===== src/rtl/rp_link_master_if.sv =====
// Signal bundle between rp_link_master and its surroundings: GPIO link to the ISA card plus
// the RP-side rx/sector/audio/port streams and the busy flag.
interface rp_link_master_if;
    logic        fpga_tx_req;
    logic        fpga_rx_req;
    logic [8:0]  link_do;
    logic        link_clock;
    logic [2:0]  link_state;
    logic [7:0]  link_di;
    logic [8:0]  rx_word;
    logic        rx_valid;
    logic        rx_ready;
    logic [7:0]  sec_data;
    logic        sec_valid;
    logic        sec_ready;
    logic [15:0] aud_r;
    logic [15:0] aud_l;
    logic        aud_valid;
    logic        aud_ready;
    logic [7:0]  port_id;
    logic [23:0] port_data;
    logic        port_valid;
    logic        port_ready;
    logic        busy;

    modport master (
        input  fpga_tx_req, fpga_rx_req, link_do, rx_ready, sec_data, sec_valid,
               aud_r, aud_l, aud_valid, port_id, port_data, port_valid,
        output link_clock, link_state, link_di, rx_word, rx_valid, sec_ready,
               aud_ready, port_ready, busy
    );

    modport slave (
        output fpga_tx_req, fpga_rx_req, link_do, rx_ready, sec_data, sec_valid,
               aud_r, aud_l, aud_valid, port_id, port_data, port_valid,
        input  link_clock, link_state, link_di, rx_word, rx_valid, sec_ready,
               aud_ready, port_ready, busy
    );
endinterface


===== src/rtl/rp_link_master.sv =====
// Host-side master of the FPGA<->RP GPIO link: drives CLOCK/STATE and moves words/bytes both ways.
// Define RPLINK_PORT_EN to enable the 4-byte PORT (mouse) channel.
module rp_link_master #(
    parameter int unsigned HALF    = 16,
    parameter int unsigned HOLD    = 4,
    parameter int unsigned SEC_LEN = 512
) (
    input logic              clk,
    input logic              rst_n,
    rp_link_master_if.master link
);
    localparam int unsigned CW = $clog2(HALF);
    localparam int unsigned SW = $clog2(SEC_LEN);
    localparam logic [CW-1:0] CntEdge = CW'(HALF - 1);
    localparam logic [CW-1:0] CntData = CW'(HOLD - 1);
    localparam logic [CW-1:0] CntSamp = CW'(HALF - 1 - HOLD);
    localparam logic [SW-1:0] SecLast = SW'(SEC_LEN - 1);

    // Encodings double as the STATE[2:0] code on the link.
    typedef enum logic [2:0] {
        StIdle   = 3'd0,
        StRead   = 3'd1,
        StPort   = 3'd2,
        StAudio  = 3'd3,
        StSector = 3'd4
    } state_e;

    state_e        state_q, state_d;
    logic [CW-1:0] cnt_q, cnt_d;
    logic          clk_q, clk_d;
    logic [2:0]    idx_q, idx_d;
    logic [SW-1:0] sec_cnt_q, sec_cnt_d;
    logic [31:0]   di_q, di_d;
    logic          tx_s_q, tx_s_d;
    logic [8:0]    rx_word_q, rx_word_d;
    logic          rx_valid_q, rx_valid_d;
    logic          sec_ready_q, sec_ready_d;
    logic          aud_ready_q, aud_ready_d;
    logic          edge_now, data_now;
`ifdef RPLINK_PORT_EN
    logic          port_ready_q, port_ready_d;
`endif

    always_comb begin
        state_d     = state_q;
        cnt_d       = (cnt_q == CntEdge) ? '0 : cnt_q + 1'b1;
        clk_d       = clk_q;
        idx_d       = idx_q;
        sec_cnt_d   = sec_cnt_q;
        di_d        = di_q;
        tx_s_d      = tx_s_q;
        rx_word_d   = rx_word_q;
        rx_valid_d  = rx_valid_q;
        sec_ready_d = 1'b0;
        aud_ready_d = 1'b0;
`ifdef RPLINK_PORT_EN
        port_ready_d = 1'b0;
`endif
        edge_now = (cnt_q == CntEdge);
        data_now = (cnt_q == CntData);

        if (rx_valid_q && link.rx_ready) rx_valid_d = 1'b0;
        if (state_q == StIdle && clk_q && cnt_q == CntSamp) tx_s_d = link.fpga_tx_req;

        if (edge_now) begin
            clk_d = ~clk_q;
            idx_d = idx_q + 3'd1;
            case (state_q)
                StRead: if (clk_q) begin
                    rx_word_d  = link.link_do;
                    rx_valid_d = 1'b1;
                end
                StAudio: if (idx_q == 3'd5) aud_ready_d = 1'b1;
`ifdef RPLINK_PORT_EN
                StPort: if (idx_q == 3'd3) port_ready_d = 1'b1;
`endif
                default: ;
            endcase
        end

        if (data_now) begin
            case (state_q)
                StIdle: if (idx_q == 3'd2) begin
                    // Arbitration only after a complete idle period.
                    idx_d = '0;
                    if (tx_s_q && !rx_valid_q) begin
                        state_d = StRead;
                        di_d    = '0;
                    end else if (link.fpga_rx_req && link.aud_valid) begin
                        state_d = StAudio;
                        di_d    = {link.aud_r, link.aud_l};
                    end else if (link.sec_valid) begin
                        state_d     = StSector;
                        di_d        = {link.sec_data, 24'h0};
                        sec_ready_d = 1'b1;
                        sec_cnt_d   = SW'(1);
`ifdef RPLINK_PORT_EN
                    end else if (link.port_valid) begin
                        state_d = StPort;
                        di_d    = {link.port_id, link.port_data};
`endif
                    end
                end
                StRead: if (idx_q == 3'd2) begin
                    state_d = StIdle;
                    idx_d   = '0;
                end
                StAudio: begin
                    if (idx_q == 3'd6) begin
                        state_d = StIdle;
                        idx_d   = '0;
                        di_d    = '0;
                    end else begin
                        di_d = {di_q[23:0], 8'h00};
                    end
                end
`ifdef RPLINK_PORT_EN
                StPort: begin
                    if (idx_q == 3'd4) begin
                        state_d = StIdle;
                        idx_d   = '0;
                        di_d    = '0;
                    end else begin
                        di_d = {di_q[23:0], 8'h00};
                    end
                end
`endif
                StSector: if (!clk_q) begin
                    if (sec_cnt_q == '0) begin
                        state_d = StIdle;
                        idx_d   = '0;
                        di_d    = '0;
                    end else if (link.sec_valid) begin
                        di_d        = {link.sec_data, 24'h0};
                        sec_ready_d = 1'b1;
                        sec_cnt_d   = (sec_cnt_q == SecLast) ? '0 : sec_cnt_q + 1'b1;
                    end else begin
                        // Starved: park CLOCK low until the next byte arrives.
                        cnt_d = cnt_q;
                    end
                end
                default: ;
            endcase
        end
    end

    always_ff @(posedge clk or negedge rst_n) begin
        if (!rst_n) begin
            state_q     <= StIdle;
            cnt_q       <= '0;
            clk_q       <= 1'b0;
            idx_q       <= '0;
            sec_cnt_q   <= '0;
            di_q        <= '0;
            tx_s_q      <= 1'b0;
            rx_word_q   <= '0;
            rx_valid_q  <= 1'b0;
            sec_ready_q <= 1'b0;
            aud_ready_q <= 1'b0;
        end else begin
            state_q     <= state_d;
            cnt_q       <= cnt_d;
            clk_q       <= clk_d;
            idx_q       <= idx_d;
            sec_cnt_q   <= sec_cnt_d;
            di_q        <= di_d;
            tx_s_q      <= tx_s_d;
            rx_word_q   <= rx_word_d;
            rx_valid_q  <= rx_valid_d;
            sec_ready_q <= sec_ready_d;
            aud_ready_q <= aud_ready_d;
        end
    end

`ifdef RPLINK_PORT_EN
    always_ff @(posedge clk or negedge rst_n) begin
        if (!rst_n) port_ready_q <= 1'b0;
        else        port_ready_q <= port_ready_d;
    end
    assign link.port_ready = port_ready_q;
`else
    assign link.port_ready = 1'b0;
`endif

    assign link.link_clock = clk_q;
    assign link.link_state = state_q;
    assign link.link_di    = di_q[31:24];
    assign link.rx_word    = rx_word_q;
    assign link.rx_valid   = rx_valid_q;
    assign link.sec_ready  = sec_ready_q;
    assign link.aud_ready  = aud_ready_q;
    assign link.busy       = (state_q != StIdle);
endmodule

===== src/flat_wrapper.sv =====
// flat-port wrapper written by rule: the top's interface ports become plain ports
module rp_link_master_flat 
#(
    parameter int unsigned HALF    = 16,
    parameter int unsigned HOLD    = 4,
    parameter int unsigned SEC_LEN = 512
)
  (clk, rst_n, link_fpga_tx_req, link_fpga_rx_req, link_link_do, link_rx_ready, link_sec_data, link_sec_valid, link_aud_r, link_aud_l, link_aud_valid, link_port_id, link_port_data, link_port_valid, link_link_clock, link_link_state, link_link_di, link_rx_word, link_rx_valid, link_sec_ready, link_aud_ready, link_port_ready, link_busy);
  rp_link_master_if link_i ();
  input logic clk;
  input logic rst_n;
  input wire logic [$bits(link_i.fpga_tx_req)-1:0] link_fpga_tx_req;
  input wire logic [$bits(link_i.fpga_rx_req)-1:0] link_fpga_rx_req;
  input wire logic [$bits(link_i.link_do)-1:0] link_link_do;
  input wire logic [$bits(link_i.rx_ready)-1:0] link_rx_ready;
  input wire logic [$bits(link_i.sec_data)-1:0] link_sec_data;
  input wire logic [$bits(link_i.sec_valid)-1:0] link_sec_valid;
  input wire logic [$bits(link_i.aud_r)-1:0] link_aud_r;
  input wire logic [$bits(link_i.aud_l)-1:0] link_aud_l;
  input wire logic [$bits(link_i.aud_valid)-1:0] link_aud_valid;
  input wire logic [$bits(link_i.port_id)-1:0] link_port_id;
  input wire logic [$bits(link_i.port_data)-1:0] link_port_data;
  input wire logic [$bits(link_i.port_valid)-1:0] link_port_valid;
  output wire logic [$bits(link_i.link_clock)-1:0] link_link_clock;
  output wire logic [$bits(link_i.link_state)-1:0] link_link_state;
  output wire logic [$bits(link_i.link_di)-1:0] link_link_di;
  output wire logic [$bits(link_i.rx_word)-1:0] link_rx_word;
  output wire logic [$bits(link_i.rx_valid)-1:0] link_rx_valid;
  output wire logic [$bits(link_i.sec_ready)-1:0] link_sec_ready;
  output wire logic [$bits(link_i.aud_ready)-1:0] link_aud_ready;
  output wire logic [$bits(link_i.port_ready)-1:0] link_port_ready;
  output wire logic [$bits(link_i.busy)-1:0] link_busy;
  assign link_i.fpga_tx_req = link_fpga_tx_req;
  assign link_i.fpga_rx_req = link_fpga_rx_req;
  assign link_i.link_do = link_link_do;
  assign link_i.rx_ready = link_rx_ready;
  assign link_i.sec_data = link_sec_data;
  assign link_i.sec_valid = link_sec_valid;
  assign link_i.aud_r = link_aud_r;
  assign link_i.aud_l = link_aud_l;
  assign link_i.aud_valid = link_aud_valid;
  assign link_i.port_id = link_port_id;
  assign link_i.port_data = link_port_data;
  assign link_i.port_valid = link_port_valid;
  assign link_link_clock = link_i.link_clock;
  assign link_link_state = link_i.link_state;
  assign link_link_di = link_i.link_di;
  assign link_rx_word = link_i.rx_word;
  assign link_rx_valid = link_i.rx_valid;
  assign link_sec_ready = link_i.sec_ready;
  assign link_aud_ready = link_i.aud_ready;
  assign link_port_ready = link_i.port_ready;
  assign link_busy = link_i.busy;
  rp_link_master #(.HALF(HALF), .HOLD(HOLD), .SEC_LEN(SEC_LEN)) u_core (.clk(clk), .rst_n(rst_n), .link(link_i));
endmodule

===== config.mk =====
export PLATFORM = ihp-sg13g2
export DESIGN_NAME = rp_link_master_flat
export DESIGN_NICKNAME = d
export VERILOG_FILES = /design/src/rtl/rp_link_master_if.sv /design/src/rtl/rp_link_master.sv /design/src/flat_wrapper.sv
export SDC_FILE = /design/constraint.sdc
export NUM_CORES = 1
export LEC_CHECK = 0
export ABC_AREA = 1
export BUFFER_PORTS_ARGS = -buffer_cell sg13g2_buf_4
export CAP_MARGIN = 20
export CORE_UTILIZATION = 47
export CTS_CLUSTER_SIZE = 4
export DETAILED_ROUTE_END_ITERATION = 8
export GPL_TIMING_DRIVEN = 0
export PLACE_DENSITY = 0.77
export SYNTH_ARGS = -nofsm -noshare
export SYNTH_HDL_FRONTEND = slang
export SYNTH_SLANG_ARGS = --single-unit
export TNS_END_PERCENT = 1

===== constraint.sdc =====
create_clock -name clk -period 1.1 [get_ports clk]
set_input_delay 0.22 -clock clk [delete_from_list [all_inputs] [get_ports clk]]
set_output_delay 0.22 -clock clk [all_outputs]
set_load 0.05 [all_outputs]

===== ihp-sg13g2_excerpts/config.mk =====
# Some lines of ihp-sg13g2/config.mk
# The design's config.mk overrides what is set with ?=.
export DONT_USE_CELLS += \
sg13g2_lgcp_1 \
sg13g2_sighold \
sg13g2_slgcp_1 \
sg13g2_dfrbp_2
export IO_PLACER_V ?= Metal2
export IO_PLACER_H ?= Metal3
export CORE_MARGIN ?= 17.5
export PLACE_DENSITY ?= 0.65
export MIN_ROUTING_LAYER    ?= Metal2
export MAX_ROUTING_LAYER    ?= Metal5

===== ihp-sg13g2_excerpts/tech.lef =====
# Some lines of ihp-sg13g2/lef/sg13g2_tech.lef
LAYER Metal2
  TYPE ROUTING ;
  DIRECTION VERTICAL ;
  PITCH 0.48 ;
  WIDTH 0.20 ;
END Metal2
LAYER Metal3
  TYPE ROUTING ;
  DIRECTION HORIZONTAL ;
  PITCH 0.42 ;
  WIDTH 0.20 ;
END Metal3
LAYER Metal4
  TYPE ROUTING ;
  DIRECTION VERTICAL ;
  PITCH 0.48 ;
  WIDTH 0.20 ;
END Metal4
LAYER Metal5
  TYPE ROUTING ;
  DIRECTION HORIZONTAL ;
  PITCH 0.42 ;
  WIDTH 0.20 ;
END Metal5
# Some lines of ihp-sg13g2/lef/sg13g2_stdcell.lef
SITE CoreSite
  CLASS CORE ;
  SIZE 0.48 BY 3.78 ;
END CoreSite

===== ihp-sg13g2_excerpts/setRC.tcl =====
# Some lines of ihp-sg13g2/setRC.tcl
# kohm/um and pF/um, for estimates until the routed wires are extracted.
set_layer_rc -layer Metal2 -resistance 2.53519E-03 -capacitance 1.69121E-04
set_layer_rc -layer Metal3 -resistance 1.54329E-03 -capacitance 1.82832E-04
set_layer_rc -layer Metal4 -resistance 6.31424E-04 -capacitance 1.66454E-04
set_layer_rc -layer Metal5 -resistance 6.84051E-04 -capacitance 8.57431E-05
set_wire_rc -signal -resistance 2.07259E-03 -capacitance 1.73072E-04
set_wire_rc -clock -resistance 2.48603E-03 -capacitance 1.44812E-04

===== ihp-sg13g2_excerpts/cells.lib =====
/* Excerpt of the cell library that the flow read, with its values unchanged. Cells: for some kinds
   of gate, the type with the most instances after synthesis of run 1. It also covers part of the
   worst setup path after layout of run 1. Delay tables are given for some arcs of that path.
   Everything else is left out. */
/* ihp-sg13g2/lib/sg13g2_stdcell_typ_1p20V_25C.lib */
library (sg13g2_stdcell_typ_1p20V_25C) {
  delay_model : table_lookup;
  capacitive_load_unit (1,pf);
  leakage_power_unit : "1pW";
  time_unit : "1ns";
  voltage_unit : "1V";
  input_threshold_pct_fall : 50;
  input_threshold_pct_rise : 50;
  nom_temperature : 25;
  nom_voltage : 1.2;
  output_threshold_pct_fall : 50;
  output_threshold_pct_rise : 50;
  slew_lower_threshold_pct_fall : 20;
  slew_lower_threshold_pct_rise : 20;
  slew_upper_threshold_pct_fall : 80;
  slew_upper_threshold_pct_rise : 80;
  operating_conditions (sg13g2_stdcell_typ_1p20V_25C) {
    process : 1;
    temperature : 25;
    voltage : 1.2;
  }
  lu_table_template (TIMING_DELAY_7x7ds1) {
    variable_1 : input_net_transition;
    variable_2 : total_output_net_capacitance;
  }
  cell (sg13g2_a22oi_1) {
    area : 10.8486;
    cell_leakage_power : 138.865;
    pin (Y) {
      direction : "output";
      function : "!((A1*A2)+(B1*B2))";
    }
    pin (A1) {
      direction : "input";
      capacitance : 0.00310361;
    }
    pin (A2) {
      direction : "input";
      capacitance : 0.00309569;
    }
    pin (B1) {
      direction : "input";
      capacitance : 0.00303787;
    }
    pin (B2) {
      direction : "input";
      capacitance : 0.00301539;
    }
  }
  cell (sg13g2_dfrbpq_1) {
    area : 48.9888;
    cell_leakage_power : 510.516;
    pin (Q) {
      direction : "output";
      function : "IQ";
    }
    pin (CLK) {
      direction : "input";
      capacitance : 0.00276968;
    }
    pin (D) {
      direction : "input";
      capacitance : 0.00141962;
    }
    pin (RESET_B) {
      direction : "input";
      capacitance : 0.00508666;
    }
    ff (IQ,IQN) {
      clear : "RESET_B'";
      clocked_on : "CLK";
      next_state : "D";
    }
  }
  cell (sg13g2_inv_1) {
    area : 5.4432;
    cell_leakage_power : 63.0032;
    pin (Y) {
      direction : "output";
      function : "!(A)";
    }
    pin (A) {
      direction : "input";
      capacitance : 0.00286745;
    }
  }
  cell (sg13g2_inv_2) {
    area : 7.2576;
    pin (Y) {
      direction : "output";
      function : "!(A)";
      timing () {
        related_pin : "A";
        timing_sense : negative_unate;
        timing_type : combinational;
        cell_fall (TIMING_DELAY_7x7ds1) {
          index_1 ("0.0186, 0.0966, 0.174, 0.3294, 0.6408, 1.263, 2.5074");
          index_2 ("0.001, 0.0468, 0.078, 0.1296, 0.216, 0.36, 0.6");
          values ( \
            "0.0173028, 0.0716669, 0.106156, 0.163123, 0.258475, 0.417396, 0.68226", \
            "0.0342181, 0.117249, 0.15504, 0.213225, 0.308645, 0.46743, 0.732307", \
            "0.0429622, 0.15119, 0.195612, 0.259395, 0.357625, 0.516723, 0.781222", \
            "0.0539328, 0.201876, 0.259013, 0.336465, 0.4471, 0.613105, 0.878538", \
            "0.0687964, 0.27678, 0.354385, 0.456963, 0.594909, 0.787725, 1.07158", \
            "0.0883517, 0.380479, 0.491683, 0.632519, 0.819937, 1.06572, 1.40555", \
            "0.113438, 0.515765, 0.676644, 0.88139, 1.14059, 1.48104, 1.92428" \
          );
        }
      }
    }
    pin (A) {
      direction : "input";
      capacitance : 0.00567488;
    }
  }
  cell (sg13g2_nand2_1) {
    area : 7.2576;
    cell_leakage_power : 81.2456;
    pin (Y) {
      direction : "output";
      function : "!(A*B)";
      timing () {
        related_pin : "A";
        timing_sense : negative_unate;
        timing_type : combinational;
        cell_fall (TIMING_DELAY_7x7ds1) {
          index_1 ("0.0186, 0.0966, 0.174, 0.3294, 0.6408, 1.263, 2.5074");
          index_2 ("0.001, 0.0234, 0.039, 0.0648, 0.108, 0.18, 0.3");
          values ( \
            "0.0301493, 0.124142, 0.187883, 0.29313, 0.469409, 0.762919, 1.25192", \
            "0.0529312, 0.165599, 0.230177, 0.335584, 0.511926, 0.805905, 1.2946", \
            "0.0657727, 0.201198, 0.27019, 0.377409, 0.55381, 0.84744, 1.33675", \
            "0.083334, 0.257155, 0.338092, 0.455491, 0.636576, 0.930417, 1.41947", \
            "0.108238, 0.339725, 0.442995, 0.58445, 0.789091, 1.09727, 1.58804", \
            "0.142924, 0.458353, 0.594399, 0.778627, 1.03151, 1.38982, 1.91688", \
            "0.191579, 0.617376, 0.80621, 1.05328, 1.38733, 1.84044, 2.47157" \
          );
        }
      }
    }
    pin (A) {
      direction : "input";
      capacitance : 0.00288593;
    }
    pin (B) {
      direction : "input";
      capacitance : 0.00297812;
    }
  }
  cell (sg13g2_nor2_1) {
    area : 7.2576;
    cell_leakage_power : 82.9235;
    pin (Y) {
      direction : "output";
      function : "!(A+B)";
    }
    pin (A) {
      direction : "input";
      capacitance : 0.00304068;
    }
    pin (B) {
      direction : "input";
      capacitance : 0.00291906;
    }
  }
  cell (sg13g2_nor2_2) {
    area : 10.8864;
    pin (Y) {
      direction : "output";
      function : "!(A+B)";
      timing () {
        related_pin : "B";
        timing_sense : negative_unate;
        timing_type : combinational;
        cell_rise (TIMING_DELAY_7x7ds1) {
          index_1 ("0.0186, 0.0966, 0.174, 0.3294, 0.6408, 1.263, 2.5074");
          index_2 ("0.001, 0.0234, 0.039, 0.0648, 0.108, 0.18, 0.3");
          values ( \
            "0.0310609, 0.0993172, 0.144975, 0.219761, 0.344584, 0.552478, 0.899323", \
            "0.0515849, 0.133242, 0.179925, 0.255235, 0.380412, 0.588677, 0.935714", \
            "0.062146, 0.161613, 0.212425, 0.289809, 0.415365, 0.623506, 0.970105", \
            "0.0767924, 0.204997, 0.266687, 0.354271, 0.486423, 0.696637, 1.04305", \
            "0.0960221, 0.26652, 0.346924, 0.456857, 0.612191, 0.839146, 1.19266", \
            "0.121341, 0.34647, 0.454533, 0.599503, 0.797765, 1.07213, 1.46405", \
            "0.153764, 0.45101, 0.594452, 0.790402, 1.05603, 1.41106, 1.90204" \
          );
        }
      }
    }
    pin (A) {
      direction : "input";
      capacitance : 0.00580332;
    }
    pin (B) {
      direction : "input";
      capacitance : 0.00560432;
    }
  }
}

# The excerpt's cells in the synthesized netlist of run 1

Cells by type:

| cell type        | number | area (sq um) |
|---|---|---|
| nand2_1          | 137    | 994.3 |
| dfrbpq_1         | 65     | 3184.3 |
| inv_1            | 29     | 157.9 |
| a22oi_1          | 24     | 260.4 |
| nor2_1           | 17     | 123.4 |
| inv_2            | 3      | 21.8 |
| nor2_2           | 2      | 21.8 |
| other types (19) | 139    | 1404.3 |
| all cells        | 416    | 6168.1 |

# Cell delays on the worst setup path of the routed design of run 1

With extracted wires. A load is pins plus wire; the timer also models wire resistance, so a delay can differ from the table's value at that load.

Path type: register to register
Clock arrival at the launching flip-flop: 0.3327 ns

Arc by arc:

| cell type | timing arc | edge in and out | input wire delay (ns) | input slew (ns) | fanout | output load (pF) | arc delay (ns) | arrival at the output (ns) |
|---|---|---|---|---|---|---|---|---|
| dfrbpq_2  | CLK->Q     | rise->fall      | 0.0000                | 0.0324          | 2      | 0.0169           | 0.1950         | 0.5277 |
| inv_4     | A->Y       | fall->rise      | 0.0002                | 0.0387          | 2      | 0.0105           | 0.0281         | 0.5560 |
| nand3_1   | B->Y       | rise->fall      | 0.0002                | 0.0215          | 2      | 0.0135           | 0.1297         | 0.6859 |
| nor2_2    | B->Y       | fall->rise      | 0.0001                | 0.1330          | 2      | 0.0122           | 0.1016         | 0.7876 |
| inv_2     | A->Y       | rise->fall      | 0.0001                | 0.0833          | 1      | 0.0083           | 0.0438         | 0.8315 |
| nor3_2    | B->Y       | fall->rise      | 0.0001                | 0.0289          | 2      | 0.0118           | 0.1164         | 0.9480 |
| nand2_2   | B->Y       | rise->fall      | 0.0002                | 0.1080          | 2      | 0.0235           | 0.1158         | 1.0640 |
| inv_4     | A->Y       | fall->rise      | 0.0003                | 0.0866          | 4      | 0.0260           | 0.0539         | 1.1181 |
| nand2_2   | A->Y       | rise->fall      | 0.0004                | 0.0437          | 3      | 0.0282           | 0.0981         | 1.2166 |
| buf_8     | A->X       | fall->fall      | 0.0002                | 0.0958          | 2      | 0.0344           | 0.1117         | 1.3285 |
| buf_16    | A->X       | fall->fall      | 0.0004                | 0.0300          | 8      | 0.0596           | 0.0787         | 1.4077 |
| nand2_2   | A->Y       | fall->rise      | 0.0000                | 0.0267          | 1      | 0.0115           | 0.0380         | 1.4458 |
| nand2_1   | A->Y       | rise->fall      | 0.0002                | 0.0403          | 1      | 0.0054           | 0.0560         | 1.5020 |

Data arrival time: 1.5021 ns
Data required time: 1.3136 ns
Setup slack: -0.1885 ns

==> results of run 1 <==
-- area by class of cell --
type | count | area share [%]
flip-flops and latches | 65 | 36.7
multi-input cells | 295 | 32.2
plain buffers | 23 | 2.66
inverters | 32 | 2.27
clock buffers | 17 | 4.49
clock inverters | 15 | 0.936
tie cells | 1 | 0.0832
repair buffers | 138 | 20.7
-- power by group --
part | switching [µW] | internal (µW) | total, µW
clock network | 720 | 1140 | 1860
registers | 57.8 | 3310 | 3370
logic | 384 | 323 | 707
-- final timing paths --
| path | start | cells after the start | endpoint |
|---|---|---|---|
| worst max register to register | u_core.cnt_q[2]$_DFFE_PN0P_ | 12 | u_core.di_q[15]$_DFFE_PN0P_ |
| worst min-delay path | link_rx_ready | 2 | u_core.link.rx_valid$_DFF_PN0_ |
| worst min register to register | u_core.di_q[4]$_DFFE_PN0P_ | 2 | u_core.di_q[4]$_DFFE_PN0P_ |
| min in group asynchronous | rst_n | 2 | u_core.sec_cnt_q[3]$_DFFE_PN0P_ |
| max in group asynchronous | rst_n | 5 | u_core.di_q[23]$_DFFE_PN0P_ |
| worst max-delay path | u_core.cnt_q[2]$_DFFE_PN0P_ | 12 | u_core.di_q[15]$_DFFE_PN0P_ |
-- kinds of logic (layout without fill, tap and decap cells) --
group | Yosys count | count (layout) | synth area share (%)
other cells | 1 | 1 | 0.118
simple gates | 227 | 227 | 29.5
buf+inv | 55 | 225 | 6.12
flops | 65 | 65 | 51.6
xor+xnor | 5 | 5 | 1.18
compound gates | 53 | 53 | 8.55
mux | 10 | 10 | 2.94
-- worst reg2reg max path, stage by stage (launching register included) --
cell and delay [ns]:
dfrbpq_2 0.19, inv_4 0.03, nand3_1 0.13, nor2_2 0.10, inv_2 0.04, nor3_2 0.12, nand2_2 0.12, inv_4 0.05
nand2_2 0.10, buf_8 0.11, buf_16 0.08, nand2_2 0.04, nand2_1 0.06
-- state kept, by name (all words and copies together), names as in the netlist --
name                    flops
u_core.di_q                32
u_core.link.rx_word         9
u_core.sec_cnt_q            9
u_core.cnt_q                4
u_core.idx_q                3
u_core.link.link_state      3
u_core.link.aud_ready       1
u_core.link.link_clock      1
u_core.link.rx_valid        1
u_core.link.sec_ready       1
u_core.tx_s_q               1
-- layer usage --
metal,vias to the layer above,global-route usage [%],wire length [µm],part of all wire (%)
Metal1,1719,-,-,-
Metal3,165,13.4,6130,41
Metal5,-,0,0,0
Metal2,1520,22.9,7800,53
Metal4,0,0.411,880,5.9
-- synth_stat cells --
| master | number |
|---|---|
| a21o_1 | 1 |
| a21oi_1 | 20 |
| a22oi_1 | 24 |
| and2_1 | 1 |
| buf_1 | 12 |
| buf_2 | 9 |
| buf_4 | 2 |
| dfrbpq_1 | 65 |
| inv_1 | 29 |
| inv_2 | 3 |
| mux2_1 | 10 |
| nand2_1 | 137 |
| nand2_2 | 3 |
| nand2b_1 | 24 |
| nand3_1 | 14 |
| nand4_1 | 4 |
| nor2_1 | 17 |
| nor2_2 | 2 |
| nor2b_1 | 13 |
| nor2b_2 | 3 |
| nor3_1 | 6 |
| nor3_2 | 1 |
| nor4_1 | 2 |
| o21ai_1 | 8 |
| tielo | 1 |
| xnor2_1 | 5 |
-- stage by stage --
step | setup slack (ns) | total power (µW) | cells
floorplan | -0.0716 | 3740 | 416
global placement | -0.197 | 4020 | 496
detailed placement | -0.411 | 4050 | 520
CTS | -0.0984 | 5920 | 575
global route | -0.237 | 6120 | 586
finish | -0.189 | 5940 | 586
-- timing repair --
action,4_1_cts,5_1_grt
setup endpoints to repair,63,69
pin swaps,14,8
endpoints found under the hold margin,0,0
gates resized for setup,67,32
setup buffers,23,11
-- layout by cell type, fill, tap and decap left out, drive strengths merged --
| master | n |
|---|---|
| nor3 | 7 |
| and2 | 1 |
| a21oi | 20 |
| a22oi | 24 |
| nand3 | 14 |
| buf | 178 |
| inv | 47 |
| nand2b | 24 |
| tielo | 1 |
| xnor2 | 5 |
| a21o | 1 |
| o21ai | 8 |
| nor2b | 16 |
| dfrbpq | 65 |
| nor2 | 19 |
| nand4 | 4 |
| nand2 | 140 |
| nor4 | 2 |
| mux2 | 10 |
==> key figures, run 1 <==
Final layout
  • Antenna cells: 0
  • Nets: 662
  • Area of the multi-input gates: 2810 µm²
  • Layout cell share with drive strength beyond 1: 34.5%
  • Area grow syn2layout: 41.4%
  • Reg area: 3200 µm²
  • Design area: 8720 µm²
  • Post-layout util: 69.6%
  • FILL cells: 565

Global route
  • Vias in the first global route: 3380
  • Largest net degree at the start of global routing: 17
  • Global-route wire length before repair: 22400 µm
  • All-Layer GR Usage: 8.91%
  • Global route overflow: 0
  • Initial antenna violation count: 0

STA
  • Slew headroom: 89.4%
  • Fmax: 0.776 GHz
  • Final worst hold slack: 0.0287 ns
  • Setup TNS: -6.19 ns
  • Final Max Tran Viols: 0
  • Setup WS post-layout: -0.189 ns
  • Slew @ Worst Pin: 0.266 ns
  • Period minus WS final: 1.29 ns
  • Fin. Hold Viols: 0
  • Pins over their fanout limit: 1
  • Tcrit/Tclk final: 117%
  • Skew final: 0.00452 ns
  • RSZ-0062 raised after global routing: yes
  • Endpoints failing setup: 55

Setup path
  • Critical Setup Path Class: reg -> reg
  • CP Capture Type: flop
  • Reg-to-reg slack, setup: -0.19 ns
  • Worst EP required: 1.31 ns
  • CP top delay family: simple AND/OR/NAND/NOR gates
  • Worst Setup Start Kind: flop
  • CP max FO: 8
  • Most frequent CP cell: nand2_2
  • Max incr delay on CP: 0.19 ns
  • Slowest-stage cell, CP: dfrbpq_2
  • Worst Path Buf+Inv: 5
  • Crit-path cells: inv_4 -> nand3_1 -> nor2_2 -> inv_2 -> nor3_2 -> nand2_2 -> inv_4 -> nand2_2 -> buf_8 -> buf_16 -> nand2_2 -> nand2_1
  • WP data arrival: 1.50 ns

Clocking
  • CTS buffer count: 17
  • Clk buf depth: 2
  • Num Clock Sinks: 65
  • Worst-Skew Late Latency: 0.33 ns
  • # hold bufs at CTS: 0
  • TritonCTS clock tree: done
  • Root Buffer: buf_4
  • Clock transition at path regs: 0.03 ns
  • H-tree levels: 4

Synth
  • YS warnings: 1
  • Post-synthesis net count: 505
  • Yosys top cell area share: 51.6%
  • Mean post-synth cell area: 14.8 µm²
  • Netlist Area Pre-Place: 6170 µm²
  • Synthesized instance count: 416
  • Yosys reg bits: 65
  • Top cells by area, synth: dfrbpq_1 52%, nand2_1 16%, a22oi_1 4.2%
  • Sequential area share after synthesis: 51.6%
  • Number of distinct library cells after synthesis: 26
  • Post-synth top area cell: dfrbpq_1

Placed design
  • Placed inst area: 7520 µm²
  • RD Place Congestion: 0.518
  • IO Port Bufs: 80
  • Final HPWL DP: 10400 µm

Floorplanning
  • Die area: 22400 µm²
  • # IOs: 115
  • Die Y: 150 µm
  • Placeable Area: 12500 µm²
  • FP Rows: 29
  • Tap cell count: 0
  • Die Wd: 150 µm
  • Initial Util: 49.3%

Route
  • Post-DRT Antenna Nets: 0
  • Drt initial violations: 324
  • DRT Pass-1 Iters: 7
  • Wire length per cell: 25.3 µm
  • DR vias/cell: 5.81
  • Post-Route WL: 14800 µm
  • DRC Markers: 0
  • Via count: 3404

Flow run
  • Max-cap viol count: 0

Outcome
  • Outcome: finished, violations left
  • Failing checks: max-fanout violations, negative setup slack

Power
  • Leakage: 0.316 µW
  • PwrDens: 681 nW/µm²
  • VDD IR max: 18.0 mV

Hold path
  • Min-delay worst type: in -> reg
No activity file was read; power rests on OpenSTA's default activity.
==> run 2: changes to the inputs <==
--- a/constraint.sdc
+++ b/constraint.sdc
@@ -3,2 +3,2 @@
 set_output_delay 0.22 -clock clk [all_outputs]
-set_load 0.05 [all_outputs]
+set_load 0.1 [all_outputs]
==> run 2 against run 1 <==
Against the previous run: the run still ends with max-fanout violations, negative setup slack unresolved; clock power hardly changed; first-iteration DRC count is 28% lower; global-route usage is 0.054 points lower; non-clock buffer count is 4 lower; worst hold slack better by 0.0034 ns; sequential share of layout area hardly changed; via count is 3.0% lower; clock skew hardly changed.
==> key figures, run 2 (synthesis gave the netlist of run 1 again) <==
Route
  • Wire length per cell: 24.7 µm (-2.2%)
  • Wire length on Metal4: 714 µm (-19%)
  • Via count: 3303 (-3.0%)
  • DR vias/cell: 5.68 (-2.3%)
  • DRT Metal2 WL: 7690 µm (-1.4%)
  • DRC Markers: 0 (unchanged)
  • DRT Pass-1 Iters: 4 (-3)
  • Drt initial violations: 234 (-28%)
  • Post-Route WL: 14400 µm (-2.9%)
  • Post-DRT Antenna Nets: 0 (unchanged)
  • DR top layer: Metal4
  • Metal3 wire len: 5970 µm (-2.5%)

Flow run
  • Max-cap viol count: 0 (unchanged)

Floorplanning
  • Die Wd: 150 µm (unchanged)
  • Die area: 22400 µm² (unchanged)
  • FP Rows: 29 (unchanged)
  • Die Y: 150 µm (unchanged)
  • Initial Util: 49.3% (unchanged)
  • # IOs: 115 (unchanged)
  • Tap cell count: 0 (unchanged)
  • Placeable Area: 12500 µm² (unchanged)

Setup path
  • Worst Setup Start Kind: flop
  • Reg-to-reg slack, setup: -0.16 ns (+0.03 ns)
  • RR Endpoint: u_core.di_q[16]$_DFFE_PN0P_
  • Critical Setup Path Class: reg -> reg
  • CP Capture Type: flop
  • R2R Path Start: u_core.cnt_q[2]$_DFFE_PN0P_
  • Number of cells on the worst reg-to-reg path: 12 (unchanged)
  • WP data arrival: 1.48 ns (-0.02 ns)
  • Worst EP required: 1.32 ns (about the same)
  • CP max FO: 8 (unchanged)

Clocking
  • H-tree levels: 4 (unchanged)
  • TritonCTS clock tree: done
  • Root Buffer: buf_4
  • Num Clock Sinks: 65 (unchanged)
  • Clock transition at path regs: 0.03 ns (about the same)
  • Clk buf depth: 2 (unchanged)
  • Worst-Skew Late Latency: 0.33 ns (about the same)
  • CTS buffer count: 17 (unchanged)

Outcome
  • Outcome: finished, violations left
  • Failing checks: max-fanout violations, negative setup slack

STA
  • Fmax: 0.794 GHz (+2.3%)
  • RSZ-0062 raised after global routing: yes
  • Setup TNS: -5.73 ns (+0.466 ns)
  • Final Max Tran Viols: 0 (unchanged)
  • Tcrit/Tclk final: 115% (-2.6 points)
  • Setup WS post-layout: -0.160 ns (+0.0284 ns)
  • Slew headroom: 87.4% (-2.0 points)
  • Endpoints failing setup: 54 (-1.8%)
  • Slew @ Worst Pin: 0.315 ns (+0.0497 ns)
  • Skew final: 0.00447 ns (-0.0000536 ns)
  • Pins over their fanout limit: 1 (unchanged)
  • Final worst hold slack: 0.0321 ns (+0.00339 ns)
  • Fin. Hold Viols: 0 (unchanged)
  • Period minus WS final: 1.26 ns (-0.0284 ns)

Power
  • Clock group share of total power: 30.5% (-0.8 points)
  • Tot Pwr: 6100 µW (+2.7%)
  • Leakage: 0.316 µW (about the same)
  • Comb power frac: 14.2% (+2.3 points)
  • Psw: 1300 µW (+12%)
  • VDD IR max: 29.1 mV (+62%)
  • Internal: 4800 µW (+0.54%)
  • Sequential power share: 55.3% (-1.5 points)
  • Switching Fraction: 21.3% (+1.7 points)
  • PwrDens: 699 nW/µm² (+2.7%)

Final layout
  • Design area: 8730 µm² (about the same)
  • FILL cells: 565 (unchanged)
  • Reg area: 3200 µm² (unchanged)
  • Antenna cells: 0 (unchanged)
  • Nets: 658 (-0.60%)
  • Area of the multi-input gates: 2800 µm² (about the same)
  • Commonest non-fill, non-tap cell in the layout: nand2_1
  • Max FFs per register: 32 (unchanged)
  • Largest reg by FF count: u_core.di_q
  • Layout cell share with drive strength beyond 1: 35.6% (+1.1 points)
  • Most frequent cells in the layout: 97 x nand2_1, 84 x buf_4, 58 x dfrbpq_1, 43 x nand2_2, 43 x buf_1
  • Area grow syn2layout: 41.5% (about the same)

Global route
  • All-Layer GR Usage: 8.85% (-0.054 points)
  • Global-route wire length before repair: 22200 µm (-1.0%)
  • Global route overflow: 0 (unchanged)
  • Initial antenna violation count: 0 (unchanged)
  • Vias in the first global route: 3385 (+0.15%)
  • Largest net degree at the start of global routing: 17 (unchanged)

Hold path
  • Hold Crit Endpoint: u_core.link.rx_valid$_DFF_PN0_
  • Min-delay worst type: in -> reg
  • Min-delay src: link_rx_ready
  • Worst hold stages: 2 (unchanged)

Placed design
  • Placed inst area: 7540 µm² (+0.31%)
  • Final HPWL DP: 10300 µm (-0.98%)
  • IO Port Bufs: 80 (unchanged)
  • RD Place Congestion: 0.502 (-3.2%)
  • Placement Setup Slack: -0.412 ns (-0.000677 ns)
[run 2: cell count changes in the layout (fill, tap and decap cells not counted), moves of 2 or more]
cell    before  now
nor4_1       0    2
inv_2        4    6
inv_1       40   38
nor4_2       2    0
buf_4       86   84
buf_8       25   28
buf_1       48   43
[run 2: worst max-delay path, cell delays in order (launching register included)]
cell,delay [ns]
dfrbpq_2,0.20
inv_4,0.03
nand3_1,0.12
nor2_2,0.09
inv_2,0.04
nor3_2,0.14
nand2_2,0.12
inv_4,0.05
nand2_2,0.09
buf_8,0.11
buf_16,0.08
nand2_2,0.04
nand2_2,0.04
[run 2: final cells by class]
class	instances	area share, %
Sequential cell	65	36.6
Multi-Input combinational cell	295	32.1
Timing Repair Buffer	134	20.9
Clock buffer	17	4.49
Buffer	23	2.49
Inverter	32	2.31
Clock inverter	15	0.936
Tie cell	1	0.0832
[run 2: per-stage QoR]
stage,utilization (%),instances
floorplan,-,416
global placement,58.8,496
detailed placement,60.2,520
CTS,67.8,574
global route,69.7,582
finish,69.7,582
[run 2: what timing repair did]
item / in CTS / in global routing
setup buffers: 23 / 8
hold buffers: 0 / 0
pin swaps: 14 / 12
endpoints found under the setup margin: 61 / 63
resized for setup: 71 / 33
[run 2: how the worst max path moves through the flow]
stage / startpoint / end / slack, ns
final: u_core.cnt_q[2]$_DFFE_PN0P_ / u_core.di_q[16]$_DFFE_PN0P_ / -0.16
after global routing: u_core.cnt_q[2]$_DFFE_PN0P_ / u_core.di_q[28]$_DFFE_PN0P_ / -0.26
after CTS: u_core.cnt_q[2]$_DFFE_PN0P_ / u_core.di_q[1]$_DFFE_PN0P_ / -0.1
after detailed placement: u_core.link.link_state[0]$_DFFE_PN0P_ / u_core.di_q[7]$_DFFE_PN0P_ / -0.41
after global placement: u_core.link.link_state[0]$_DFFE_PN0P_ / u_core.di_q[25]$_DFFE_PN0P_ / -0.22
after floorplan: u_core.link.link_state[1]$_DFFE_PN0P_ / u_core.di_q[10]$_DFFE_PN0P_ / -0.27
[run 2: per-layer routing]
metal | up-vias | GRT usage [%]
Metal5 | - | 0
Metal4 | 0 | 0.308
Metal3 | 107 | 12.8
Metal2 | 1479 | 23.5
Metal1 | 1717 | -
[run 2: power by group through the flow]
stage	clock network [µW]	registers [µW]	logic (µW)
2_1_floorplan	0	3490	385
3_3_place_gp	0	3400	754
3_5_place_dp	0	3400	782
4_1_cts	1870	3370	825
5_1_grt	1990	3380	922
6_report	1860	3370	866
==> run 3: changes to the inputs <==
- PLACE_DENSITY: 0.77 -> unset
- PLACE_DENSITY_LB_ADDON: unset -> 0.12
==> run 3 against run 2 <==
Against the previous run: the run still ends with max-fanout violations, negative setup slack unresolved; register-to-register slack better by 0.04 ns; die area unchanged; final cell count up 0.34%; sequential power is essentially flat; critical path type unchanged; largest cell class unchanged; highest routed layer unchanged.
==> key figures, run 3 (synthesis gave the netlist of run 1 again) <==
Outcome
  • Outcome: finished, violations left
  • Failing checks: max-fanout violations, negative setup slack

Power
  • VDD IR max: 23.3 mV (-20%)
  • Tot Pwr: 6060 µW (-0.64%)
  • PwrDens: 695 nW/µm² (-0.53%)
  • Leakage: 0.308 µW (-2.7%)

Final layout
  • Post-layout util: 69.6% (-0.072 points)
  • Area grow syn2layout: 41.3%
  • Nets: 660 (+0.30%)
  • Antenna cells: 0 (unchanged)
  • Area of the multi-input gates: 2770 µm² (-1.2%)
  • Final Non-Filler Cells: 584 (+0.34%)
  • Commonest non-fill, non-tap cell in the layout: nand2_1
  • Layout cell share with drive strength beyond 1: 33.7% (-1.8 points)
  • FILL cells: 589 (+4.2%)
  • Reg area: 3200 µm² (unchanged)
  • Max FFs per register: 32 (unchanged)
  • Largest reg by FF count: u_core.di_q
  • Most frequent cells in the layout: 103 x nand2_1, 84 x buf_4, 58 x dfrbpq_1, 45 x buf_1, 39 x inv_1

Setup path
  • Worst EP required: 1.31 ns (about the same)
  • Worst Setup Start Kind: flop
  • WP data arrival: 1.44 ns (-0.04 ns)
  • Critical Setup Path Class: reg -> reg
  • CP Capture Type: flop
  • CP max FO: 8 (unchanged)

STA
  • Pins over their fanout limit: 1 (unchanged)
  • Setup WS post-layout: -0.121 ns (+0.0391 ns)
  • Fmax: 0.819 GHz (+3.2%)
  • Slew headroom: 90.6% (+3.2 points)
  • Slew @ Worst Pin: 0.235 ns (-0.0803 ns)
  • RSZ-0062 raised after global routing: yes
  • Final Max Tran Viols: 0 (unchanged)
  • Period minus WS final: 1.22 ns (-0.0391 ns)
  • Fin. Hold Viols: 0 (unchanged)
  • Tcrit/Tclk final: 111% (-3.6 points)
  • Endpoints failing setup: 52 (-3.7%)
  • Final worst hold slack: 0.0362 ns (+0.00415 ns)
  • Skew final: 0.00591 ns (+0.00144 ns)

Route
  • DRT Metal2 WL: 7340 µm (-4.6%)
  • Metal3 wire len: 6010 µm (+0.57%)
  • Wire length on Metal4: 210 µm (-71%)
  • DR vias/cell: 5.51 (-2.8%)
  • Post-DRT Antenna Nets: 0 (unchanged)
  • DRT Pass-1 Iters: 4 (unchanged)
  • Post-Route WL: 13600 µm (-5.7%)
  • Wire length per cell: 23.2 µm (-6.1%)
  • DRC Markers: 0 (unchanged)
  • Drt initial violations: 245 (+4.7%)
  • Via count: 3220 (-2.5%)

Clocking
  • CTS buffer count: 17 (unchanged)
  • Root Buffer: buf_4
  • # hold bufs at CTS: 0 (unchanged)
  • TritonCTS clock tree: done
  • H-tree levels: 4 (unchanged)
  • Num Clock Sinks: 65 (unchanged)
  • Clk buf depth: 2 (unchanged)
  • Worst-Skew Late Latency: 0.33 ns (about the same)
  • Clock transition at path regs: 0.03 ns (about the same)

Global route
  • Global-route wire length before repair: 21300 µm (-3.9%)
  • Initial antenna violation count: 0 (unchanged)
  • Largest net degree at the start of global routing: 17 (unchanged)
  • Global route overflow: 0 (unchanged)
  • Vias in the first global route: 3360 (-0.74%)
  • All-Layer GR Usage: 8.44% (-0.42 points)

Floorplanning
  • Placeable Area: 12500 µm² (unchanged)
  • Die Y: 150 µm (unchanged)
  • Die area: 22400 µm² (unchanged)
  • # IOs: 115 (unchanged)
  • Die Wd: 150 µm (unchanged)
  • FP Rows: 29 (unchanged)
  • Initial Util: 49.3% (unchanged)
  • Tap cell count: 0 (unchanged)

Placed design
  • IO Port Bufs: 80 (unchanged)
  • Placed instance count: 520 (unchanged)
  • Placement Setup Slack: -0.406 ns (+0.00519 ns)
  • Final HPWL DP: 10200 µm (-1.2%)
  • RD Place Congestion: 0.485 (-3.4%)

Hold path
  • Min-delay worst type: in -> reg

Flow run
  • Max-cap viol count: 0 (unchanged)
-- run 3: stage by stage --
step | cell area, µm² | TNS, ns
CTS | 8570 | -3.15
floorplan | 6210 | -10.57
finish | 8720 | -3.64
detailed placement | 7540 | -19.20
global route | 8720 | -8.24
global placement | 7370 | -9.16
-- run 3: layer usage --
metal   vias to the layer above  GRT usage [%]  part of all wire (%)
Metal2                     1442           21.0                    54
Metal1                     1719              -                     -
Metal5                        -              0                     0
Metal3                       59           13.5                    44
Metal4                        0          0.103                   1.5
-- run 3: worst max-delay path, stage by stage, from the launching register on --
cell and delay (ns):
dfrbpq_2 0.21, nor2_2 0.05, nand2_2 0.06, buf_1 0.09, nor2_2 0.04, nor3_2 0.14, nand2_2 0.11, inv_4 0.05
nand2_2 0.09, buf_8 0.11, buf_16 0.08, nand2_2 0.04, nand2_2 0.04
-- run 3: where the power goes --
group | internal (µW) | switching (µW)
registers | 3310 | 56.1
clock network | 1140 | 705
logic | 344 | 505
total | 4790 | 1270
-- run 3: layout make-up --
type	count	area share (%)
Sequential cell	65	36.7
Multi-Input combinational cell	295	31.8
Timing Repair Buffer	136	21.1
Clock buffer	17	4.50
Buffer	23	2.73
Inverter	32	2.25
Clock inverter	15	0.937
Tie cell	1	0.0832
-- run 3: repair_timing --
action,CTS,global route
pin swaps,17,7
endpoints found under the setup margin,62,61
resized for setup,72,20
setup buffers,30,4
-- run 3: final timing paths --
path | startpoint | to | depth (start not counted) | slack, ns
max | u_core.link.link_state[0]$_DFFE_PN0P_ | u_core.di_q[15]$_DFFE_PN0P_ | 12 | -0.12
min | link_rx_ready | u_core.link.rx_valid$_DFF_PN0_ | 2 | 0.04
max reg2reg | u_core.link.link_state[0]$_DFFE_PN0P_ | u_core.di_q[15]$_DFFE_PN0P_ | 12 | -0.12
min reg2reg | u_core.di_q[0]$_DFFE_PN0P_ | u_core.di_q[0]$_DFFE_PN0P_ | 2 | 0.29
max in group asynchronous | rst_n | u_core.sec_cnt_q[0]$_DFFE_PN0P_ | 4 | 0.24
min in group asynchronous | rst_n | u_core.di_q[19]$_DFFE_PN0P_ | 2 | 0.27
